`src/rtl/wav_ahb_reg_bridge_if.sv`:
```
// AHB-Lite slave-side bus plus the request/acknowledge register port of wav_ahb_reg_bridge.
interface wav_ahb_reg_bridge_if #(
  parameter int AWIDTH = 32,
  parameter int DWIDTH = 32
);
  logic              i_ahb_hsel;
  logic [AWIDTH-1:0] i_ahb_haddr;
  logic              i_ahb_hwrite;
  logic [1:0]        i_ahb_htrans;
  logic [2:0]        i_ahb_hsize;
  logic [2:0]        i_ahb_hburst;
  logic [DWIDTH-1:0] i_ahb_hwdata;
  logic              i_ahb_hready;
  logic              o_ahb_hreadyout;
  logic [1:0]        o_ahb_hresp;
  logic [DWIDTH-1:0] o_ahb_hrdata;

  logic                  o_reg_req;
  logic                  o_reg_write;
  logic [AWIDTH-1:0]     o_reg_addr;
  logic [DWIDTH-1:0]     o_reg_wdata;
  logic [DWIDTH/8-1:0]   o_reg_wstrb;
  logic                  i_reg_ack;
  logic [DWIDTH-1:0]     i_reg_rdata;
  logic                  i_reg_slverr;

  modport slave (
    input  i_ahb_hsel, i_ahb_haddr, i_ahb_hwrite, i_ahb_htrans, i_ahb_hsize,
    input  i_ahb_hburst, i_ahb_hwdata, i_ahb_hready,
    output o_ahb_hreadyout, o_ahb_hresp, o_ahb_hrdata,
    output o_reg_req, o_reg_write, o_reg_addr, o_reg_wdata, o_reg_wstrb,
    input  i_reg_ack, i_reg_rdata, i_reg_slverr
  );

  modport master (
    output i_ahb_hsel, i_ahb_haddr, i_ahb_hwrite, i_ahb_htrans, i_ahb_hsize,
    output i_ahb_hburst, i_ahb_hwdata, i_ahb_hready,
    input  o_ahb_hreadyout, o_ahb_hresp, o_ahb_hrdata,
    input  o_reg_req, o_reg_write, o_reg_addr, o_reg_wdata, o_reg_wstrb,
    output i_reg_ack, i_reg_rdata, i_reg_slverr
  );
endinterface

```
`src/rtl/wav_ahb_reg_bridge.sv`:
```
// AHB-Lite to one-outstanding register request bridge; request one cycle after the address phase,
// response one cycle after ack (min one wait state); HREADYOUT low stalls the bus while a request is open.
module wav_ahb_reg_bridge #(
  parameter int AWIDTH  = 32,
  parameter int DWIDTH  = 32,
  parameter int TIMEOUT = 256
) (
  input  logic                 i_hclk,
  input  logic                 i_hreset,
  wav_ahb_reg_bridge_if.slave  bus,
  input  logic                 i_err_cnt_clr,
  output logic [7:0]           o_err_cnt
);
  localparam int SW = DWIDTH / 8;
  localparam int LB = $clog2(SW);
  localparam int TW = (TIMEOUT > 1) ? $clog2(TIMEOUT + 1) : 1;
  localparam logic [1:0] OKAY  = 2'b00;
  localparam logic [1:0] ERROR = 2'b01;

  typedef enum logic [1:0] {IDLE, REQ, ERR1, ERR2} state_t;

  state_t         state;
  logic [TW-1:0]  tcnt;
  logic           first;
  logic           xfer_vld;
  logic           xfer_ok;
  logic           tmo_hit;
  logic           err_entry;
  logic [SW-1:0]  strb;
  logic           unused;

  assign unused = ^bus.i_ahb_hburst;

  assign xfer_vld = bus.i_ahb_hsel & bus.i_ahb_hready & bus.i_ahb_htrans[1]
                  & ((state == IDLE) | (state == ERR2));
  assign tmo_hit  = (TIMEOUT != 0) && (tcnt == TW'(TIMEOUT));
  assign err_entry = (xfer_vld & ~xfer_ok)
                   | ((state == REQ) & bus.i_reg_ack & bus.i_reg_slverr)
                   | ((state == REQ) & ~bus.i_reg_ack & tmo_hit);

  // Legality and little-endian lane mask; reads always enable every lane.
  always_comb begin
    int off;
    int nb;
    off = int'(bus.i_ahb_haddr[LB-1:0]);
    nb  = 1 << bus.i_ahb_hsize;
    xfer_ok = (int'(bus.i_ahb_hsize) <= LB) && ((off & (nb - 1)) == 0);
    for (int i = 0; i < SW; i++) begin
      strb[i] = bus.i_ahb_hwrite ? ((i >= off) && (i < off + nb)) : 1'b1;
    end
  end

  always_ff @(posedge i_hclk) begin
    if (i_hreset) begin
      state               <= IDLE;
      bus.o_ahb_hreadyout <= 1'b1;
      bus.o_ahb_hresp     <= OKAY;
      bus.o_ahb_hrdata    <= '0;
      bus.o_reg_req       <= 1'b0;
      bus.o_reg_write     <= 1'b0;
      bus.o_reg_addr      <= '0;
      bus.o_reg_wdata     <= '0;
      bus.o_reg_wstrb     <= '0;
      tcnt                <= '0;
      first               <= 1'b0;
    end else begin
      case (state)
        IDLE, ERR2: begin
          state               <= IDLE;
          bus.o_ahb_hreadyout <= 1'b1;
          bus.o_ahb_hresp     <= OKAY;
          if (xfer_vld) begin
            bus.o_ahb_hreadyout <= 1'b0;
            if (xfer_ok) begin
              state           <= REQ;
              bus.o_reg_req   <= 1'b1;
              bus.o_reg_write <= bus.i_ahb_hwrite;
              bus.o_reg_addr  <= bus.i_ahb_haddr;
              bus.o_reg_wstrb <= strb;
              first           <= 1'b1;
              tcnt            <= TW'(1);
            end else begin
              state           <= ERR1;
              bus.o_ahb_hresp <= ERROR;
            end
          end
        end
        REQ: begin
          first <= 1'b0;
          if (first) bus.o_reg_wdata <= bus.i_ahb_hwdata;
          if (bus.i_reg_ack) begin
            bus.o_reg_req <= 1'b0;
            if (bus.i_reg_slverr) begin
              state           <= ERR1;
              bus.o_ahb_hresp <= ERROR;
            end else begin
              state               <= IDLE;
              bus.o_ahb_hreadyout <= 1'b1;
              if (!bus.o_reg_write) bus.o_ahb_hrdata <= bus.i_reg_rdata;
            end
          end else if (tmo_hit) begin
            bus.o_reg_req   <= 1'b0;
            state           <= ERR1;
            bus.o_ahb_hresp <= ERROR;
          end else begin
            tcnt <= tcnt + 1'b1;
          end
        end
        ERR1: begin
          state               <= ERR2;
          bus.o_ahb_hreadyout <= 1'b1;
        end
        default: state <= IDLE;
      endcase
    end
  end

  always_ff @(posedge i_hclk) begin
    if (i_hreset || i_err_cnt_clr) begin
      o_err_cnt <= 8'd0;
    end else if (err_entry && (o_err_cnt != 8'hFF)) begin
      o_err_cnt <= o_err_cnt + 8'd1;
    end
  end
endmodule
```
`src/flat_wrapper.sv`:
```
// flat-port wrapper written by rule: the top's interface ports become plain ports
module wav_ahb_reg_bridge_flat 
#(
  parameter int AWIDTH  = 32,
  parameter int DWIDTH  = 32,
  parameter int TIMEOUT = 256
)
  (i_hclk, i_hreset, i_err_cnt_clr, o_err_cnt, bus_i_ahb_hsel, bus_i_ahb_haddr, bus_i_ahb_hwrite, bus_i_ahb_htrans, bus_i_ahb_hsize, bus_i_ahb_hburst, bus_i_ahb_hwdata, bus_i_ahb_hready, bus_o_ahb_hreadyout, bus_o_ahb_hresp, bus_o_ahb_hrdata, bus_o_reg_req, bus_o_reg_write, bus_o_reg_addr, bus_o_reg_wdata, bus_o_reg_wstrb, bus_i_reg_ack, bus_i_reg_rdata, bus_i_reg_slverr);
  wav_ahb_reg_bridge_if #(.AWIDTH(AWIDTH), .DWIDTH(DWIDTH)) bus_i ();
  input  logic i_hclk;
  input  logic i_hreset;
  input  logic i_err_cnt_clr;
  output logic [7:0] o_err_cnt;
  input wire logic [$bits(bus_i.i_ahb_hsel)-1:0] bus_i_ahb_hsel;
  input wire logic [$bits(bus_i.i_ahb_haddr)-1:0] bus_i_ahb_haddr;
  input wire logic [$bits(bus_i.i_ahb_hwrite)-1:0] bus_i_ahb_hwrite;
  input wire logic [$bits(bus_i.i_ahb_htrans)-1:0] bus_i_ahb_htrans;
  input wire logic [$bits(bus_i.i_ahb_hsize)-1:0] bus_i_ahb_hsize;
  input wire logic [$bits(bus_i.i_ahb_hburst)-1:0] bus_i_ahb_hburst;
  input wire logic [$bits(bus_i.i_ahb_hwdata)-1:0] bus_i_ahb_hwdata;
  input wire logic [$bits(bus_i.i_ahb_hready)-1:0] bus_i_ahb_hready;
  output wire logic [$bits(bus_i.o_ahb_hreadyout)-1:0] bus_o_ahb_hreadyout;
  output wire logic [$bits(bus_i.o_ahb_hresp)-1:0] bus_o_ahb_hresp;
  output wire logic [$bits(bus_i.o_ahb_hrdata)-1:0] bus_o_ahb_hrdata;
  output wire logic [$bits(bus_i.o_reg_req)-1:0] bus_o_reg_req;
  output wire logic [$bits(bus_i.o_reg_write)-1:0] bus_o_reg_write;
  output wire logic [$bits(bus_i.o_reg_addr)-1:0] bus_o_reg_addr;
  output wire logic [$bits(bus_i.o_reg_wdata)-1:0] bus_o_reg_wdata;
  output wire logic [$bits(bus_i.o_reg_wstrb)-1:0] bus_o_reg_wstrb;
  input wire logic [$bits(bus_i.i_reg_ack)-1:0] bus_i_reg_ack;
  input wire logic [$bits(bus_i.i_reg_rdata)-1:0] bus_i_reg_rdata;
  input wire logic [$bits(bus_i.i_reg_slverr)-1:0] bus_i_reg_slverr;
  assign bus_i.i_ahb_hsel = bus_i_ahb_hsel;
  assign bus_i.i_ahb_haddr = bus_i_ahb_haddr;
  assign bus_i.i_ahb_hwrite = bus_i_ahb_hwrite;
  assign bus_i.i_ahb_htrans = bus_i_ahb_htrans;
  assign bus_i.i_ahb_hsize = bus_i_ahb_hsize;
  assign bus_i.i_ahb_hburst = bus_i_ahb_hburst;
  assign bus_i.i_ahb_hwdata = bus_i_ahb_hwdata;
  assign bus_i.i_ahb_hready = bus_i_ahb_hready;
  assign bus_o_ahb_hreadyout = bus_i.o_ahb_hreadyout;
  assign bus_o_ahb_hresp = bus_i.o_ahb_hresp;
  assign bus_o_ahb_hrdata = bus_i.o_ahb_hrdata;
  assign bus_o_reg_req = bus_i.o_reg_req;
  assign bus_o_reg_write = bus_i.o_reg_write;
  assign bus_o_reg_addr = bus_i.o_reg_addr;
  assign bus_o_reg_wdata = bus_i.o_reg_wdata;
  assign bus_o_reg_wstrb = bus_i.o_reg_wstrb;
  assign bus_i.i_reg_ack = bus_i_reg_ack;
  assign bus_i.i_reg_rdata = bus_i_reg_rdata;
  assign bus_i.i_reg_slverr = bus_i_reg_slverr;
  wav_ahb_reg_bridge #(.AWIDTH(AWIDTH), .DWIDTH(DWIDTH), .TIMEOUT(TIMEOUT)) u_core (.i_hclk(i_hclk), .i_hreset(i_hreset), .bus(bus_i), .i_err_cnt_clr(i_err_cnt_clr), .o_err_cnt(o_err_cnt));
endmodule
```
`config.mk`:
```
export PLATFORM = ihp-sg13g2
export DESIGN_NAME = wav_ahb_reg_bridge_flat
export DESIGN_NICKNAME = d
export VERILOG_FILES = /design/src/rtl/wav_ahb_reg_bridge_if.sv /design/src/rtl/wav_ahb_reg_bridge.sv /design/src/flat_wrapper.sv
export SDC_FILE = /design/constraint.sdc
export NUM_CORES = 1
export LEC_CHECK = 0
export BUFFER_PORTS_ARGS = -buffer_cell sg13g2_buf_2
export CORE_UTILIZATION = 46
export DETAILED_ROUTE_END_ITERATION = 6
export PLACE_DENSITY = 0.79
export SYNTH_ARGS = -nofsm -noshare
export SYNTH_HDL_FRONTEND = slang
export SYNTH_SLANG_ARGS = --single-unit
```
`constraint.sdc`:
```
create_clock -name i_hclk -period 1.5 [get_ports i_hclk]
set_clock_uncertainty 0.2 [all_clocks]
set_input_delay 0.15 -clock i_hclk [delete_from_list [all_inputs] [get_ports i_hclk]]
set_output_delay 0.15 -clock i_hclk [all_outputs]
set_load 0.005 [all_outputs]
```
* Yosys cells after proc, flatten, opt, wreduce, memory -nomap -nowiden
Index checks and enable logic that the tools add are counted.
** Word-level totals
- Bits in registers :: 125
- Input bits :: 112
- Output and inout bits :: 113
- Word-level logic and storage cells :: 103
** Operators by class
- $add $sub $neg :: 4
- $lt $le $gt $ge :: 8
- Equal/unequal tests :: 13
- Shift operators :: 1
- Mux-type cells :: 31
- Bitwise gates (word level) :: 16
- Reductions and logical operators :: 18
** Operators by type and width (count)
- 3-bit by 32-bit < comparator with 1-bit output, first input constant :: 2
- 9-bit two-way mux :: 4
- 3-bit by 32-bit adder with 32-bit output :: 1
- 3-bit by 32-bit AND with 32-bit output :: 1
- 32-bit logical NOT :: 1
- 1-bit by 32-bit < comparator with 1-bit output, first input constant :: 1
- 2-bit by 32-bit < comparator with 1-bit output, first input constant :: 1
- 1-bit by 3-bit left shift with 32-bit output, first input constant :: 1
- 32-bit by 2-bit subtractor with 32-bit output, second input constant :: 1
- 2-bit two-way mux :: 9
- 9-bit case mux with 2 select lines :: 1
- 1-bit two-way mux :: 12
- 9-bit by 1-bit adder with 9-bit output, second input constant :: 1
- 9-bit == test, second input constant :: 1
- 3-bit AND reduction :: 3
- 8-bit by 1-bit adder with 8-bit output, second input constant :: 1
- 1-bit AND :: 8
- 2-bit != test, second input constant :: 4
- 8-bit != test, second input constant :: 1
- 4-bit AND reduction :: 2
- 2-bit case mux with 3 select lines :: 1
- 1-bit logical AND :: 5
- 5-bit AND reduction :: 1
- 2-bit == test, second input constant :: 2
- other kinds (17) :: 26

* Depth between registers and ports, before layout
Gate-level depths: netlist of run 1.
- Word-level depth :: 10
- Gate-level depth with buffers :: 8
- Mapped depth without buffers :: 5

* Worst setup path before layout of run 1
No wires, ideal clock.
- Path kind :: reg2reg
- From :: register u_core.state[1]
- To :: register u_core.o_err_cnt[6]
- Arrival :: 1.155 ns
- Data required time :: 1.162 ns
- Setup slack :: 0.007 ns
- Cell stages (with the launch flop) :: 9
- Clock period less this slack :: 1.493 ns
- Path through :: dfrbpq_1 buf_8 nand2b_1 buf_8 nand3b_1 a221oi_1 buf_4 nand4_1 a221oi_1
** Between the ends
- Longest elaborated chain between the ends :: 7
** RTL lines
- from (decl) :: line wav_ahb_reg_bridge.sv:22 : state_t state;
- from (signal assigned) :: line wav_ahb_reg_bridge.sv:55 : state <= IDLE;
- from (signal assigned) :: line wav_ahb_reg_bridge.sv:69 : state <= IDLE;
- from (signal assigned) :: line wav_ahb_reg_bridge.sv:75 : state <= REQ;
- 2-bit == test or 2-bit logical NOT (tied branches) :: line wav_ahb_reg_bridge.sv:35 : & ((state == IDLE) | (state == ERR2));
- 1-bit bitwise OR :: line wav_ahb_reg_bridge.sv:35
- 1-bit AND :: line wav_ahb_reg_bridge.sv:35
- 1-bit AND :: line wav_ahb_reg_bridge.sv:37 : assign err_entry = (xfer_vld & ~xfer_ok)
- 1-bit bitwise OR :: line wav_ahb_reg_bridge.sv:38 : | ((state == REQ) & bus.i_reg_ack & bus.i_reg_slverr)
- 1-bit bitwise OR (*) :: line wav_ahb_reg_bridge.sv:39 : | ((state == REQ) & ~bus.i_reg_ack & tmo_hit);
- 1-bit logical AND (*) :: line wav_ahb_reg_bridge.sv:121 : end else if (err_entry && (o_err_cnt != 8'hFF)) begin
- to (signal assigned) :: line wav_ahb_reg_bridge.sv:122 : o_err_cnt <= o_err_cnt + 8'd1;
- to (decl) :: line wav_ahb_reg_bridge.sv:12 : output logic [7:0] o_err_cnt
Mark *: on every way between the ends. The rest lies on a longest branch, timed or not.
A chain may end at the register's enable or synchronous reset.

* Final worst setup path of run 1
- From :: register u_core.tcnt[4]
- To :: register u_core.o_err_cnt[0]
** Between the ends
- Longest elaborated chain between the ends :: 4
** RTL lines
- from (decl) :: line wav_ahb_reg_bridge.sv:23 : logic [TW-1:0] tcnt;
- from (signal assigned) :: line wav_ahb_reg_bridge.sv:106 : tcnt <= tcnt + 1'b1;
- 9-bit == test :: line wav_ahb_reg_bridge.sv:36 : assign tmo_hit = (TIMEOUT != 0) && (tcnt == TW'(TIMEOUT));
- 1-bit AND :: line wav_ahb_reg_bridge.sv:39
- 1-bit bitwise OR :: line wav_ahb_reg_bridge.sv:39
- 1-bit logical AND :: line wav_ahb_reg_bridge.sv:121
No other way between the ends.

==> results of run 1 <==
state kept, by name, indices dropped and copies added, names as in the netlist:
| register | count |
|---|---|
| u_core.bus.o_reg_write | 1 |
| u_core.bus.o_reg_wstrb | 4 |
| u_core.bus.o_reg_req | 1 |
| u_core.bus.o_reg_wdata | 32 |
| u_core.bus.o_ahb_hrdata | 32 |
| u_core.first | 1 |
| u_core.tcnt | 9 |
| u_core.bus.o_reg_addr | 32 |
| u_core.bus.o_ahb_hresp | 1 |
| u_core.state | 2 |
| u_core.bus.o_ahb_hreadyout | 1 |
| u_core.o_err_cnt | 8 |
path summary, 6_finish.rpt:
path | startpoint | end | slack (ns) | cells after the start
max reg2reg | u_core.tcnt[4] | u_core.o_err_cnt[0] | -0.02 | 7
min | u_core.bus.o_reg_req | u_core.bus.o_reg_req | 0.1 | 2
max | u_core.tcnt[4] | u_core.o_err_cnt[0] | -0.02 | 7
min reg2reg | u_core.bus.o_reg_req | u_core.bus.o_reg_req | 0.1 | 2
metrics by stage:
step / setup TNS, ns / hold slack (ns)
finish: -0.0768 / 0.0955
global route: -0.853 / 0.105
CTS: 0 / 0.0956
detailed placement: -0.0497 / 0.0886
global placement: 0 / 0.0762
floorplan: 0 / 0.0558
cells in the final DEF, fill, tap and decap left out, types with 6 or more instances in the layout:
| master | Yosys | layout |
|---|---|---|
| dlygate4sd3_1 | 0 | 108 |
| buf_16 | 0 | 16 |
| and2_1 | 7 | 7 |
| buf_1 | 37 | 55 |
| nand2_1 | 204 | 203 |
| nor3_1 | 10 | 10 |
| a21oi_1 | 114 | 112 |
| dfrbpq_1 | 124 | 120 |
| nor2_1 | 20 | 19 |
| o21ai_1 | 10 | 10 |
| buf_2 | 1 | 237 |
| nand3_1 | 7 | 7 |
| and3_1 | 6 | 6 |
| tiehi | 1 | 124 |
| inv_1 | 13 | 17 |
| buf_8 | 2 | 37 |
routing by layer:
| metal | GRT usage | share of wire |
|---|---|---|
| Metal5 | 0 | 0.00092 |
| Metal4 | 0.0127 | 0.063 |
| Metal3 | 0.168 | 0.39 |
| Metal2 | 0.335 | 0.55 |
layout make-up:
cell class | instances | area (sq um) | area share
Clock buffer | 49 | 1500 | 0.0898
Clock inverter | 4 | 21.8 | 0.00130
Inverter | 13 | 70.8 | 0.00422
Multi-Input combinational cell | 425 | 3710 | 0.222
Sequential cell | 124 | 6080 | 0.363
Tie cell | 125 | 907 | 0.0542
Timing Repair Buffer | 407 | 4450 | 0.266
timing repair:
action	CTS	global route
gates resized for setup	1	13
pin swaps	1	8
hold buffers	108	0
endpoints found under the hold margin	117	0
setup endpoints to repair	2	56
setup buffers	3	6
logic make-up after synthesis:
group | Yosys count
compound gates | 134
simple gates | 283
xor+xnor | 3
buf+inv | 56
mux | 5
flops | 124
other cells | 2
power groups by stage:
stage          Combinational, mW  Sequential [mW]  Clock [mW]
2_1_floorplan              0.155             4.57           0
3_3_place_gp               0.308             4.58           0
3_5_place_dp               0.313             4.58           0
4_1_cts                    0.494             4.55        4.45
5_1_grt                    0.573             4.55        4.67
6_report                   0.534             4.55        4.48
worst min-delay path, cell delays in order, from the launching register on:
cell and delay, ns:
dfrbpq_1 0.18, inv_1 0.03, a21oi_1 0.05
==> impl_metrics.toml, run 1 <==
[sta]
setup_viol = 4
rsz0062_at_grt = "yes"
drv_fanout = 1
max_slew_margin = 0.889
slew_viol_final = 0
layout_setup_ws_ns = -0.0235
finalHoldViolations = 0
fin_crit_sh = 1.02
min_period_ns = 1.52
tightest_slew_ns = 0.278
fmax_mhz = 656

[yosys]
synthFlopType = "dfrbpq_1"
synthTopCellsByCount = "204 x nand2_1, 124 x dfrbpq_1, 114 x a21oi_1"
synthesis.area_sq_um = 10200
synth_comb_area_leader = "simple AND/OR/NAND/NOR gates"
synth.ff_latch_count = 124
ys_seq_area_frac = 0.594
yosys.area_share.simple = 0.225
synth_top_area_share = 0.594
yosysTopAreaCell = "dfrbpq_1"
yosysWarnings = 1
synthTopCellsByArea = "dfrbpq_1 59%, nand2_1 14%, a21oi_1 10%"
synthDistinctLibCells = 33
synth-compound-area-share = 0.123
synthMuxAreaShare = 0.00887
yosysMostFrequentCell = "nand2_1"
syn_area_per_cell_sq_um = 16.8
synthCells = 607
synth-xor-area-share = 0.00426

[layout]
final_cell_area_sq_um = 16800
final_util = 0.764
drive_gt1_frac = 0.268
finalNetCount = 1257
fin_cells = 1147
fillCellCount = 857
diodes = 0
syn_to_final_growth_pct = 63.8

[floorplan]
die_width_microns = 184
die_h_microns = 184
dieArea_sq_um = 33900
fp.coreArea_sq_um = 21900
nWellTaps = 0
initial_core_util = 0.466
row_count = 39
top_level_ports = 225

[drt]
routed_wl_microns = 31700
vias = 6301
wl_per_cell_microns = 27.6
drtIter0Drc = 505
via_per_inst = 5.49
dr.pass1.iters = 4
antenna_left = 0
drc = 0
metal2_length_microns = 17400
route.metal3.wl_microns = 12200
route.metal4.wl_microns = 2010

[pwr]
power_mw = 9.56
seqPwrFrac = 0.476
p_sw_mw = 1.57
switching_share = 0.164
intPower_mw = 7.99
powerDensity_nw_per_um2 = 571
combPwrFrac = 0.056
vdd_drop_max_mv = 11.2
cellLeakagePower_nw = 483
clkPwrFrac = 0.468

[cts]
cts_root_buf = "buf_8"
cts_buffer_depth = 3
cts_tree = "built"
h-tree-depth = 5
insertion_delay_ns = 0.37
clkTransAtPathRegs_ns = 0.02
numClockSinks = 124
numCtsBuffers = 49

[global_routing]
grt_usage = 0.124
grt_max_degree = 17
grt_first_pass_wirelength_microns = 46900
antenna_found_initial = 0
first_global_vias = 6297
grt_overflow_total = 0

[worst_setup_path]
worst-setup-path-type = "reg2reg"
critical_path.max_stage_delay_ns = 0.19
critPathTopFamily = "simple AND/OR/NAND/NOR gates"
worstPathArrival_ns = 1.57
cp_data_required_time_ns = 1.54
worstPathMaxFanout = 7
endpoint_kind = "flop"
critPathBufInv = 2
critPathSlowestCell = "nand4_1"
worstPathCellList = "nor4_2, nand4_1, a221oi_1, buf_2, buf_1, mux2_1, nor2_1"
critical_path.startpoint_type = "flop"

[placement]
portBuffers = 219
dp_slack_ns = -0.0219
gp_congestion = 0.566
placed_cells = 978
hpwl_microns = 18700
placed_area_sq_um = 13400

[min_path]
hp-class = "reg2reg"

[status]
status = "finished, violations left"
violations = "fanout limit, setup timing"

[job]
cap_viol_max_count = 0
No activity file was read; power rests on OpenSTA's default activity.
==> run 2, diff against run 1 <==
--- a/config.mk
+++ b/config.mk
@@ -5,6 +5,7 @@
 export SDC_FILE = /design/constraint.sdc
 export NUM_CORES = 1
 export LEC_CHECK = 0
+export ABC_AREA = 1
 export BUFFER_PORTS_ARGS = -buffer_cell sg13g2_buf_2
 export CORE_UTILIZATION = 46
 export DETAILED_ROUTE_END_ITERATION = 6
==> impl_metrics.toml, run 2 <==
[status]
status = "finished, violations left"
violations = "fanout limit"

[sta]
finalHoldViolations = 0
finalSetupTns_ns = 0
fmax_mhz = 698
rsz0062_at_grt = "yes"
timing.hold.ws_ns = 0.0821
setup_viol = 0
tightest_slew_ns = 0.191
max_slew_margin = 0.924
layout_setup_ws_ns = 0.0668
fin_crit_sh = 0.955
drv_fanout = 1
min_period_ns = 1.43
slew_viol_final = 0

[global_routing]
grt_usage = 0.114
gr-usage-metal2 = 0.317
grt_overflow_total = 0
gr-usage-metal4 = 0.00954
grt_first_pass_wirelength_microns = 43400
antenna_found_initial = 0
first_global_vias = 6001
grt_max_degree = 17
gr-usage-metal3 = 0.151
grt.busiest_layer = "Metal2"

[cts]
h-tree-depth = 5
numClockSinks = 124
cts_tree = "built"
clkTransAtPathRegs_ns = 0.02
insertion_delay_ns = 0.36
numCtsBuffers = 49
cts_buffer_depth = 3
cts_root_buf = "buf_8"

[placement]
hpwl_microns = 18400
placed_area_sq_um = 13300
dp_slack_ns = 0.0735
placed_cells = 995
gp_congestion = 0.583
portBuffers = 219

[layout]
diodes = 0
final_cell_area_sq_um = 16700
layout_commonest_cell = "buf_2"
syn_to_final_growth_pct = 63.4
fillCellCount = 851
finalNetCount = 1274
register_area_sq_um = 6070
multi_input_area_sq_um = 3050
final_cell_mix = "234 x buf_2, 124 x dfrbpq_1, 124 x tiehi"
reg_top3 = "u_core.bus.o_ahb_hrdata: 32 flops, u_core.bus.o_reg_addr: 32 flops, u_core.bus.o_reg_wdata: 32 flops"
final_util = 0.761
drive_gt1_frac = 0.272
fin_cells = 1164

[yosys]
synthCells = 619
synthTopCellsByArea = "dfrbpq_1 59%, a21oi_1 11%, o21ai_1 9.3%"
synthDistinctLibCells = 29
synth.ff_latch_count = 124
synthesis.area_sq_um = 10200
synth_top_area_share = 0.594
synthTopCellsByCount = "124 x dfrbpq_1, 122 x a21oi_1, 112 x inv_1"
yosysMostFrequentCell = "dfrbpq_1"
synthFlopType = "dfrbpq_1"
syn_area_per_cell_sq_um = 16.5
yosysTopAreaCell = "dfrbpq_1"
ys_seq_area_frac = 0.594
yosysWarnings = 1

[worst_setup_path]
rr_startpoint = "u_core.state[0]"
endpoint_kind = "flop"
worstPathMaxFanout = 7
cp_data_required_time_ns = 1.54
critPathLaunch = "bus_i_ahb_hsel"
r2r_cells = 10
worst-setup-path-type = "in2reg"
worstPathArrival_ns = 1.47
critical_path.startpoint_type = "input pin"

[drt]
drtIter0Drc = 484
routed_wl_microns = 28900
vias = 6160
dr.pass1.iters = 4
wl_per_cell_microns = 24.8
drc = 0
antenna_left = 0
via_per_inst = 5.29

[pwr]
p_sw_mw = 1.57
power_mw = 9.62
cellLeakagePower_nw = 493
switching_share = 0.163
vdd_drop_max_mv = 9.88
intPower_mw = 8.05
clkPwrFrac = 0.462
combPwrFrac = 0.061
powerDensity_nw_per_um2 = 576
seqPwrFrac = 0.477

[floorplan]
fp.coreArea_sq_um = 21900
dieArea_sq_um = 33900
row_count = 39
die_h_microns = 184
initial_core_util = 0.466
die_width_microns = 184
nWellTaps = 0
top_level_ports = 225

[min_path]
hold_depth = 2
hp-start = "u_core.bus.o_reg_addr[16]"
hp-class = "reg2reg"

[job]
cap_viol_max_count = 0
[run 2: changes by cell type in the layout (fill, tap and decap cells not counted), sizes merged, moves of 4 or more]
cell,before,now
o21ai,10,105
nor2,20,26
and4,5,0
or3,4,0
and3,6,0
nand3,7,17
a221oi,5,0
nand2,204,37
a21o,5,1
and2,7,0
inv,17,122
mux2,5,0
a21oi,114,122
[run 2: layer usage]
layer	wire length, microns	up-vias	part of all wire
Metal1	-	3075	-
Metal2	16200	2825	0.56
Metal3	11000	260	0.38
Metal4	1700	0	0.059
Metal5	0	-	0
[run 2: power groups by stage]
stage	sequential [mW]	clock [mW]	combinational [mW]
CTS	4.59	4.45	0.553
global placement	4.62	0	0.365
finish	4.59	4.44	0.589
floorplan	4.62	0	0.187
detailed placement	4.62	0	0.373
global route	4.59	4.65	0.638
[run 2: cell type report]
cell class                 instances  share of cell area
clock inverter                     4             0.00130
multi-input combinational        337               0.183
clock buffer                      49              0.0901
inverter                         118              0.0400
tie                              125              0.0543
timing repair buffer             407               0.268
sequential                       124               0.364
[run 2: worst max-delay path, cell delays in order]
cell and delay (ns):
dlygate4sd3_1 0.36, buf_2 0.08, nand3_1 0.10, nand2b_2 0.15, inv_2 0.04, nand2_2 0.11
buf_1 0.11, nand2_2 0.07, buf_8 0.10, nand3_1 0.11, a21oi_1 0.09
[run 2: logic make-up (layout without fill, tap and decap cells)]
group           after synthesis  count (layout)  share of synthesized area
compound gates              228             228                      0.203
other cells                   2             125                    0.00142
simple gates                104             104                     0.0887
xor+xnor                      5               5                    0.00710
flops                       124             124                      0.594
buf+inv                     156             578                      0.106
[run 2: path summary, 6_finish.rpt]
| path | end | slack, ns |
|---|---|---|
| setup / recovery | u_core.tcnt[4] | 0.07 |
| hold / removal | u_core.bus.o_reg_addr[16] | 0.08 |
| setup reg to reg | u_core.bus.o_ahb_hrdata[22] | 0.08 |
| hold reg to reg | u_core.bus.o_reg_addr[16] | 0.08 |
[run 2: timing repair]
action | in CTS | in global routing
resized for setup | 0 | 6
setup endpoints to repair | 0 | 20
setup buffers | 0 | 7
hold buffers | 109 | 0
endpoints found under the hold margin | 119 | 0
